### config.mk
export PLATFORM = ihp-sg13g2
export DESIGN_NAME = i2s_tx
export DESIGN_NICKNAME = d
export VERILOG_FILES = /design/src/rtl/i2s_tx.sv
export SDC_FILE = /design/constraint.sdc
export NUM_CORES = 1
export LEC_CHECK = 0
export ABC_AREA = 1
export ABC_CLOCK_PERIOD_IN_PS = 1750
export BUFFER_PORTS_ARGS = -buffer_cell sg13g2_buf_2
export CAP_MARGIN = 20
export CORE_MARGIN = 30
export CORE_UTILIZATION = 50
export CTS_CLUSTER_DIAMETER = 60
export DETAILED_ROUTE_END_ITERATION = 10
export PLACE_DENSITY_LB_ADDON = 0.15
export SYNTH_ARGS = -nofsm -noshare
export SYNTH_HDL_FRONTEND = slang
export SYNTH_SLANG_ARGS = --single-unit
export TNS_END_PERCENT = 20
### constraint.sdc
create_clock -name clk -period 1.75 [get_ports clk]
set_input_delay 0.175 -clock clk [delete_from_list [all_inputs] [get_ports clk]]
set_output_delay 0.175 -clock clk [all_outputs]
set_load 0.01 [all_outputs]
### src/rtl/i2s_tx.sv
// Stereo I2S transmitter. It holds one left/right pair taken in over a
// valid/ready handshake and loads that pair into the output registers at each
// frame boundary. It generates BCLK/LRCLK from a free-running clk divider and
// serialises each sample MSB-first, one BCLK after every LRCLK edge.
module i2s_tx #(
    parameter int WD_IN    = 24,
    parameter int SLOT_WD  = 32,
    parameter int BCLK_DIV = 4
) (
    input  logic             clk,
    input  logic             reset_n,
    input  logic [WD_IN-1:0] data_l,
    input  logic [WD_IN-1:0] data_r,
    input  logic             sample_valid,
    output logic             sample_ready,
    output logic             i2s_bclk,
    output logic             i2s_lrclk,
    output logic             i2s_sdata,
    output logic             underrun
);
    localparam int DW = $clog2(BCLK_DIV);
    localparam int BW = $clog2(2 * SLOT_WD);

    localparam logic [DW-1:0] DIV_LAST   = DW'(BCLK_DIV - 1);
    localparam logic [DW-1:0] DIV_HALF   = DW'(BCLK_DIV / 2);
    localparam logic [BW-1:0] BIT_LAST   = BW'(2 * SLOT_WD - 1);
    localparam logic [BW-1:0] SLOT_LEN   = BW'(SLOT_WD);
    localparam logic [BW-1:0] FIRST_BIT  = BW'(1);
    localparam logic [BW-1:0] SAMPLE_TOP = BW'(WD_IN);

    // Channel index 0 is left, 1 is right, which matches the LRCLK level.
    logic [DW-1:0]            div_cnt;
    logic [BW-1:0]            bit_cnt;
    logic [1:0][WD_IN-1:0]    hold;
    logic [1:0][WD_IN-1:0]    sh;
    logic                     full;
    logic                     bclk_wrap;
    logic                     frame_load;
    logic                     accept;
    logic [BW-1:0]            slot_bit;
    logic [BW-1:0]            msb_ofs;
    logic [WD_IN-1:0]         chan_word;
    logic [WD_IN-1:0]         shifted;

    assign bclk_wrap    = (div_cnt == DIV_LAST);
    assign frame_load   = bclk_wrap && (bit_cnt == BIT_LAST);
    assign accept       = sample_valid && !full;
    assign sample_ready = !full;
    assign i2s_bclk     = (div_cnt >= DIV_HALF);
    assign i2s_lrclk    = (bit_cnt >= SLOT_LEN);

    // Free-running clk divider and bit position within the frame.
    always_ff @(posedge clk or negedge reset_n) begin
        if (!reset_n) begin
            div_cnt <= '0;
            bit_cnt <= '0;
        end else begin
            div_cnt <= bclk_wrap ? '0 : div_cnt + 1'b1;
            if (bclk_wrap)
                bit_cnt <= (bit_cnt == BIT_LAST) ? '0 : bit_cnt + 1'b1;
        end
    end

    // Holding register: an accept fills it, and a frame load drains it.
    // Accept has priority because it can only happen while empty, so a frame
    // load in that cycle has nothing to drain.
    always_ff @(posedge clk or negedge reset_n) begin
        if (!reset_n) begin
            hold <= '0;
            full <= 1'b0;
        end else if (accept) begin
            hold <= {data_r, data_l};
            full <= 1'b1;
        end else if (frame_load) begin
            full <= 1'b0;
        end
    end

    // Frame load: take the held pair, or send silence and flag the underrun.
    always_ff @(posedge clk or negedge reset_n) begin
        if (!reset_n) begin
            sh       <= '0;
            underrun <= 1'b0;
        end else begin
            underrun <= frame_load && !full;
            if (frame_load)
                sh <= full ? hold : '0;
        end
    end

    // Serial bit select: slot bit 1 carries the MSB, and bits past the sample are padding.
    always_comb begin
        slot_bit  = i2s_lrclk ? bit_cnt - SLOT_LEN : bit_cnt;
        chan_word = sh[i2s_lrclk];
        msb_ofs   = SAMPLE_TOP - slot_bit;
        shifted   = chan_word >> msb_ofs;
        i2s_sdata = 1'b0;
        if (slot_bit >= FIRST_BIT && slot_bit <= SAMPLE_TOP)
            i2s_sdata = shifted[0];
    end

endmodule

==> results of run 1 <==
registers in the layout, indices dropped and copies added (netlist names):
name / cells
sh: 48
div_cnt: 2
full: 1
bit_cnt: 6
underrun: 1
hold: 48
layer usage:
metal	wire length [um]	global-route usage [%]	part of all wire [%]	up-vias
Metal2	7770	13.04	53	1461
Metal4	290	0	2.0	0
Metal3	6735	9.202	46	54
Metal5	0	0	0	-
Metal1	-	-	-	1879
worst paths after layout:
kind	to	depth (start not counted)	slack (ps)
setup / recovery	i2s_sdata	13	130
hold / removal	hold[21]	2	30
setup reg to reg	sh[14]	10	240
hold reg to reg	div_cnt[0]	1	270
max in group asynchronous	sh[25]	3	1140
min in group asynchronous	sh[1]	2	230
stage by stage:
step                hold WS, ps  TNS [ps]  instance area [um2]  total power (uW)  cells
floorplan                 247.8         0                 8749              3297    447
global route              1.331    -10.23                10270              4750    600
CTS                       6.908         0                 9678              4633    562
global placement          258.0         0                 9228              3369    538
detailed placement        261.1         0                 9228              3372    538
finish                    27.90         0                10270              4640    600
logic make-up after synthesis:
group                  count (synthesis)
AO/OA/AOI/OAI                         70
XOR/XNOR                               7
buffers and inverters                 86
flip-flops                           106
multiplexers                          48
AND/OR/NAND/NOR                      130
worst max-delay path, delay by kind of cell (launching register included):
family	cells	cell delay (ps)
AND/OR/NAND/NOR	10	610
flip-flops	1	220
buffers and inverters	3	270
what timing repair did:
action | 4_1_cts | 5_1_grt
pin swaps | 1 | 4
hold endpoints to repair | 0 | 28
setup buffers | 1 | 10
resized for setup | 7 | 15
hold buffers | 0 | 28
endpoints found under the setup margin | 1 | 1
cells in the final DEF, fill, tap and decap left out, drive strengths merged:
cell and n:
nand2 33, nand3 65, nor2 25, buf 144, xnor2 6, dlygate4sd3 28
mux2 48, inv 67, nor2b 4, xor2 1, nor3 2, o21ai 51
a21oi 13, dfrbpq 106, nand4 1, a22oi 6
area by class of cell:
class	instances	area [um2]	share of cell area [%]
sequential	106	5196	50.57
multi-input combinational	255	2732	26.59
timing repair buffer	155	1579	15.36
clock buffer	17	391.9	3.814
inverter	61	342.9	3.337
clock inverter	6	32.66	0.3179
power groups by stage:
stage	Sequential, uW	Combinational [uW]	Clock (uW)
2_1_floorplan	3300	0.0520	0
3_3_place_gp	3290	74.6	0
3_5_place_dp	3290	77.1	0
4_1_cts	3260	77.3	1300
5_1_grt	3250	123	1370
6_report	3260	114	1270
==> flow_metrics.tcl, run 1 <==
set metrics [dict create \
    worstSetupStartpointType "flip-flop" \
    hold_violations 0 \
    ir_drop_mv 6.137 \
    antenna_cells 0 \
    synth.area.top_cells "dfrbpq_1 (59%), mux2_1 (10%), nand3_1 (6.7%)" \
    crit_start "bit_cnt[0]" \
    die_area_mm2 0.03697 \
    grtUsageTotal_pct 5.463 \
    crit_top_cell "nand2_1" \
    clk_pin_slew_worst_paths_ps 40 \
    pre_cts_ws_ps 238.5 \
    core-area_mm2 0.01696 \
    ys_seq_area_share_pct 59.35 \
    cts-root-buf "buf_4" \
    numCtsBuffers 17 \
    grt_max_degree 17 \
    pwr-share-seq_pct 70.2 \
    max-slew-margin-rel_pct 89.49 \
    area_growth_pct 17.44 \
    vias 3394 \
    gp_congestion 0.4928 \
    rows 34 \
    max_stage_delay_ps 220 \
    drt_drc_violations_left 0 \
    synth_cells 447 \
    dieHeight_um 192.3 \
    worst_pin_slew_ps 263.6 \
    syn_area_mm2 0.008749 \
    finalCritPeriodShare_pct 92.49 \
    synth_area_per_cell_um2 19.57 \
    nNetsFinal 647 \
    path_cells "buf_4 -> inv_2 -> nor2_2 -> nand2_1 -> nand2_1 -> nor2_1 -> nand2_1 -> nor2b_1 -> nor2_1 -> nor2b_1 -> nand2_1 -> nand2_1 -> buf_2" \
    grt_pass1_wl_mm 22.83 \
    grt_remaining_overflow 0 \
    synth_area_leader_cell "dfrbpq_1" \
    drv_fanout 1 \
    setup_ws_ps 131.3 \
    syn-num-nets 498 \
    clock_skew_ps 6.805 \
    tapCellCount 0 \
    drtIter0Drc 170 \
    synthXorXnorAreaFrac_pct 1.161 \
    antenna_left 0 \
    wl_per_cell_um 24.66 \
    slew_violations 0 \
    p_comb_share_pct 2.5 \
    htree_levels 4 \
    p_leak_uw 0.4852 \
    synth_comb_area_leader "simple AND/OR/NAND/NOR gates" \
    synth_ff_type "dfrbpq_1" \
    power.internal_uw 4026 \
    end_kind "primary output" \
    drv_cap 0 \
    cts_tree "built" \
    crit_path_top_delay_cell "dfrbpq_2" \
    first_global_vias 3527 \
    crit_fanout 5 \
    via_per_inst 5.657 \
    p_per_area_mw_per_mm2 451.6 \
    yosys-top-cells-count "dfrbpq_1 (106), nand3_1 (65), inv_1 (60)" \
    drive_gt1_share_pct 17.00 \
    violations "max-fanout violations" \
    clkPwrFrac_pct 27.3 \
    switching_share_pct 13.22 \
    synthDominantCellAreaShare_pct 59.35 \
    min_period_ps 1619 \
    routed_wl_mm 14.80 \
    ios 56 \
    drt-pass1-iter-count 4 \
    cts.sinks 106 \
    initial_utilization_pct 51.57 \
    port-buffer-count 55 \
    n_fill_cell 850 \
    synth_mux_area_share_pct 9.955 \
    die_w_um 192.3 \
    power.switching_uw 613.5 \
    ys_types 21 \
    synth_seq_cells 106 \
    hp-class "in2reg" \
    status "finished with violations" \
    clockBufferDepth 2 \
    holdCritStartpoint "data_l[21]" \
    final_util_pct 60.57 \
    yosys.area_share.simple_pct 12.51 \
    antenna_found_initial 0 \
    synth_compound_area_share_pct 7.380 \
    ys_warn_count 1 \
    r2r_start "div_cnt[1]" \
    cp_data_required_time_ps 1570 \
    fmax_mhz 617.8 \
    dpl.hpwl_mm 11.36 \
    clk_latency_ps 340 \
    setup-violations-final 0 \
    synth_most_common_cell "dfrbpq_1" \
    crit_type "reg2out" \
    crit_arrival_ps 1440 \
]
Power figures use the tool's default switching activity.
==> run 2: changes to the inputs <==
--- a/config.mk
+++ b/config.mk
@@ -9,6 +9,7 @@
 export ABC_CLOCK_PERIOD_IN_PS = 1750
 export BUFFER_PORTS_ARGS = -buffer_cell sg13g2_buf_2
 export CAP_MARGIN = 20
+export CORE_ASPECT_RATIO = 0.7
 export CORE_MARGIN = 30
 export CORE_UTILIZATION = 50
 export CTS_CLUSTER_DIAMETER = 60
==> run 2 against run 1 <==
The run still ends with max-fanout violations unresolved; critical endpoint unchanged; fmax fell by 0.91%; critical path depth fell by 1; first-iteration DRC count fell by 9.4%; clock power rose by 62%; worst setup slack got worse by 15 ps; cell count fell by 5.2%; non-clock buffer count fell by 31; register-to-register slack improved by 40 ps; largest power group unchanged; worst hold slack improved by 37 ps; combinational power fell by 33%; final area fell by 1.7%.
==> flow_metrics.tcl, run 2 (synthesized netlist as in run 1, its figures left out) <==
set metrics [dict create \
    drv_fanout 1 \
    area_growth_pct 15.45 \
    crit_top_cell "nand2_1" \
    wl_per_cell_um 26.22 \
    core-area_mm2 0.01726 \
    port-buffer-count 55 \
    vias 3318 \
    crit_arrival_ps 1460 \
    die_w_um 218.1 \
    via_per_inst 5.831 \
    antenna_cells 0 \
    nNetsFinal 616 \
    setup-violations-final 0 \
    dpl.hpwl_mm 11.82 \
    drv_cap 0 \
    reg2regPathDepth 11 \
    cts.sinks 106 \
    placed_cell_area_mm2 0.009257 \
    drt-pass1-iter-count 4 \
    power.internal_uw 4678 \
    worst-path-buf-inv 4 \
    final_area_mm2 0.01010 \
    hp-class "in2reg" \
    ir_drop_mv 7.188 \
    routed_wl_mm 14.92 \
    crit_fanout 8 \
    max_stage_delay_ps 190 \
    cp_data_required_time_ps 1570 \
    critPathTopFamily "buffers and inverters" \
    initial_utilization_pct 50.69 \
    end_kind "primary output" \
    pre_cts_ws_ps 230.4 \
    die_area_mm2 0.03723 \
    path_cells "buf_2 -> nor2_2 -> xnor2_1 -> buf_1 -> inv_1 -> nand2_1 -> nor2b_1 -> nor2_1 -> nor2b_1 -> nand2_1 -> nand2_1 -> buf_2" \
    worst_pin_slew_ps 238.4 \
    final_cell_mix "dfrbpq_1 (105), inv_1 (65), nand3_1 (65)" \
    crit_path_top_delay_cell "dfrbpq_1" \
    antenna_left 0 \
    cts_tree "built" \
    grt_remaining_overflow 0 \
    clk_pin_slew_worst_paths_ps 30 \
    multi_input_area_mm2 0.002723 \
    holdCritStartpoint "data_r[6]" \
    hold_violations 0 \
    gp_congestion 0.4952 \
    clockBufferDepth 2 \
    setup_ws_ps 116.5 \
    r2r_setup_slack_ps 280 \
    cts_hold_buf 0 \
    dieHeight_um 170.7 \
    cts-root-buf "buf_8" \
    power.switching_uw 726.0 \
    min_period_ps 1633 \
    pwr-share-seq_pct 60.4 \
    switching_share_pct 13.43 \
    first_global_vias 3710 \
    status "finished with violations" \
    htree_levels 4 \
    hold_path_depth 2 \
    clk_latency_ps 300 \
    max-slew-margin-rel_pct 90.49 \
    grt_max_degree 17 \
    finalCritPeriodShare_pct 93.34 \
    p_comb_share_pct 1.4 \
    final_common_cell "dfrbpq_1" \
    clock_skew_ps 4.931 \
    n_fill_cell 892 \
    antenna_found_initial 0 \
    tapCellCount 0 \
    crit_type "reg2out" \
    slew_violations 0 \
    violations "max-fanout violations" \
    drtIter0Drc 154 \
    seq_area_mm2 0.005195 \
    min_to "hold[30]" \
    drive_gt1_share_pct 15.82 \
    drt_drc_violations_left 0 \
    p_leak_uw 0.5119 \
    ios 56 \
    rows 29 \
    worstSetupStartpointType "flip-flop" \
    numCtsBuffers 17 \
    fmax_mhz 612.2 \
    reg2reg_to "sh[13]" \
    clkPwrFrac_pct 38.2 \
    grtUsageTotal_pct 5.554 \
    r2r_start "div_cnt[1]" \
    reg_top3 "hold: 48 flops, sh: 48 flops, bit_cnt: 6 flops" \
    p_per_area_mw_per_mm2 535.0 \
    grt_pass1_wl_mm 23.70 \
]
-- run 2: cell count changes in the layout (fill, tap and decap cells not counted), moves of 2 or more --
cell           delta
inv_1             +2
buf_4             -3
dlygate4sd3_1    -28
buf_8            -16
buf_16           +16
buf_2             -4
buf_1             +4
inv_2             -2
-- run 2: timing repair --
| item | CTS | global route |
|---|---|---|
| setup buffers | 0 | 5 |
| gates resized for setup | 3 | 6 |
| setup endpoints to repair | 1 | 1 |
| pin swaps | 0 | 2 |
-- run 2: final cells by class --
| cell class | count | area share, % |
|---|---|---|
| clock buffers | 17 | 7.419 |
| clock inverters | 6 | 0.3233 |
| inverters | 61 | 3.359 |
| multi-input cells | 255 | 26.96 |
| flip-flops and latches | 106 | 51.43 |
| repair buffers | 124 | 10.51 |
-- run 2: worst max path at each step --
stage | depth (start not counted) | to | from | slack (ps)
detailed placement | 12 | i2s_sdata | bit_cnt[1] | 230
global route | 12 | i2s_sdata | bit_cnt[0] | -9
global placement | 12 | i2s_sdata | bit_cnt[1] | 290
floorplan | 11 | sh[4] | bit_cnt[1] | 530
CTS | 11 | i2s_sdata | bit_cnt[0] | 5
finish | 12 | i2s_sdata | bit_cnt[0] | 120
-- run 2: per-layer routing --
metal / GRT usage, % / up-vias / routed length (um)
Metal5: 0 / - / 20
Metal2: 12.05 / 1463 / 7207
Metal4: 0 / 5 / 210
Metal1: - / 1814 / -
Metal3: 10.32 / 36 / 7481
-- run 2: power by group through the flow --
stage / sequential [uW] / combinational, uW / clock (uW)
finish: 3260 / 76.3 / 2060
global route: 3260 / 84.4 / 2190
CTS: 3260 / 78.0 / 2100
detailed placement: 3290 / 78.0 / 0
global placement: 3290 / 75.6 / 0
floorplan: 3300 / 0.0520 / 0
-- run 2: stage by stage --
step                      util, %  power [uW]  hold slack, ps  std cells  setup TNS (ps)
final                       58.53        5404           65.26        569               0
after CTS                   58.22        5437           44.49        564               0
after detailed placement    53.64        3373           274.0        541               0
after global placement      53.64        3370           258.4        541               0
after global routing        58.53        5535           33.75        569          -9.253
after floorplan                 -        3297           247.8        447               0
==> run 3: changes to the inputs <==
--- a/config.mk
+++ b/config.mk
@@ -9,9 +9,11 @@
 export ABC_CLOCK_PERIOD_IN_PS = 1750
 export BUFFER_PORTS_ARGS = -buffer_cell sg13g2_buf_2
 export CAP_MARGIN = 20
+export CELL_PAD_IN_SITES_DETAIL_PLACEMENT = 1
+export CELL_PAD_IN_SITES_GLOBAL_PLACEMENT = 2
 export CORE_ASPECT_RATIO = 0.7
 export CORE_MARGIN = 30
-export CORE_UTILIZATION = 50
+export CORE_UTILIZATION = 40
 export CTS_CLUSTER_DIAMETER = 60
 export DETAILED_ROUTE_END_ITERATION = 10
 export PLACE_DENSITY_LB_ADDON = 0.15
==> run 3 against run 2 <==
The flow still finishes with violations (max-fanout violations); die area increased by 17%; non-clock buffer count decreased by 2; core utilization decreased by 11 points; critical endpoint unchanged; largest cell class unchanged.
==> flow_metrics.tcl, run 3 (synthesized netlist as in run 1, its figures left out) <==
set metrics [dict create \
    status "finished with violations" \
    violations "max-fanout violations" \
    htree_levels 4 \
    tns_ps 0 \
    fmax_mhz 611.3 \
    hp-class "in2reg" \
    clk_latency_ps 300 \
    setup-violations-final 0 \
    final_common_cell "dfrbpq_1" \
    finalCritPeriodShare_pct 93.48 \
    drv_cap 0 \
    cts_hold_buf 0 \
    hold_violations 0 \
    metal2_usage_pct 11.08 \
    grt_pass1_wl_mm 25.47 \
    ir_drop_mv 4.221 \
    cts-root-buf "buf_8" \
    min_period_ps 1636 \
    crit_fanout 8 \
    area_growth_pct 15.58 \
    cts.sinks 106 \
    nNetsFinal 614 \
    worst_pin_slew_ps 238.3 \
    antenna_left 0 \
    crit_path_top_delay_cell "dfrbpq_1" \
    ios 56 \
    port-buffer-count 55 \
    cts_tree "built" \
    rsz0062_at_grt "no" \
    path_cells "buf_8 -> inv_1 -> nor2_2 -> buf_2 -> a22oi_1 -> nand3_1 -> nand2_1 -> nand2_1 -> nand3_1 -> nand2_1 -> buf_2" \
    clockBufferDepth 2 \
    holdCritStartpoint "data_r[2]" \
    crit_arrival_ps 1460 \
    drt-pass1-iter-count 4 \
    gp_congestion 0.4935 \
    rows 32 \
    dieHeight_um 183.7 \
    grt_remaining_overflow 0 \
    tapCellCount 0 \
    die_area_mm2 0.04350 \
    drv_fanout 1 \
    drt_drc_violations_left 0 \
    first_global_vias 3814 \
    numCtsBuffers 17 \
    slew_violations 0 \
    dpl.hpwl_mm 12.93 \
    crit_top_cell "nand2_1" \
    core-area_mm2 0.02131 \
    drtIter0Drc 65 \
    wl_per_cell_um 28.57 \
    holdWs_ps 68.75 \
    via_per_inst 5.894 \
    end_kind "primary output" \
    drive_gt1_share_pct 16.93 \
    p_per_area_mw_per_mm2 535.9 \
    crit_type "reg2out" \
    routed_wl_mm 16.20 \
    cp_data_required_time_ps 1570 \
    die_w_um 236.8 \
    antenna_cells 0 \
    max-slew-margin-rel_pct 90.49 \
    grtUsageTotal_pct 5.172 \
    r2r_start "div_cnt[1]" \
    n_fill_cell 1386 \
    clock_skew_ps 4.156 \
    clk_pin_slew_worst_paths_ps 30 \
    p_leak_uw 0.7129 \
    grt_use_metal3_pct 9.700 \
    initial_utilization_pct 41.06 \
    grt_max_degree 17 \
    crit_start "bit_cnt[1]" \
    use_metal4_pct 0 \
    worstSetupStartpointType "flip-flop" \
    reg_top3 "hold: 48 flops, sh: 48 flops, bit_cnt: 6 flops" \
    final_cell_mix "dfrbpq_1 (106), nand3_1 (65), inv_1 (63)" \
    vias 3342 \
    antenna_found_initial 0 \
    max_stage_delay_ps 230 \
    grt.busiest_layer "Metal2" \
]
-- run 3: power breakdown --
group	internal (uW)	total [uW]	switching, uW
logic	34.3	75.9	41.6
clock network	1380	2080	700
registers	3260	3260	0
-- run 3: routing by layer --
layer	wire (um)	up-vias
Metal2	8104	1530
Metal1	-	1806
Metal3	8087	6
Metal4	6	0
Metal5	0	-
-- run 3: area by class of cell --
| class | instances | area (um2) | share of cell area (%) |
|---|---|---|---|
| Timing Repair Buffer | 122 | 1063 | 10.51 |
| Clock buffer | 17 | 749.3 | 7.411 |
| Multi-Input combinational cell | 255 | 2727 | 26.97 |
| Sequential cell | 106 | 5193 | 51.35 |
| Clock inverter | 6 | 32.66 | 0.3230 |
| Inverter | 61 | 346.6 | 3.427 |
-- run 3: final timing paths --
kind	end	slack (ps)	depth (start not counted)
min	hold[26]	70	2
max reg2reg	sh[44]	210	10
max in group asynchronous	hold[14]	1100	3
min reg2reg	div_cnt[0]	280	1
min in group asynchronous	hold[25]	90	1
max	i2s_sdata	110	11
-- run 3: what timing repair did --
action / in CTS / in global routing
endpoints found under the setup margin: 1 / 1
resized for setup: 6 / 13
setup buffers: 1 / 6
pin swaps: 1 / 4
-- run 3: metrics by stage --
stage,std cells,util [%],total power (uW),instance area (um2),worst slack (ps)
after floorplan,447,-,3297,8749,528.8
after global placement,537,43.17,3370,9199,235.6
after detailed placement,537,43.17,3372,9199,164.6
after CTS,561,46.94,5469,10000,30.00
after global routing,567,47.45,5555,10110,7.137
final,567,47.45,5419,10110,114.1
-- run 3: critical path: cells and delay by family, from the launching register on --
| kind | cells | cell delay [ps] |
|---|---|---|
| and+or+nand+nor | 6 | 470 |
| AOI/OAI and AO/OA | 1 | 70 |
| DFF | 1 | 230 |
| buffers and inverters | 4 | 400 |
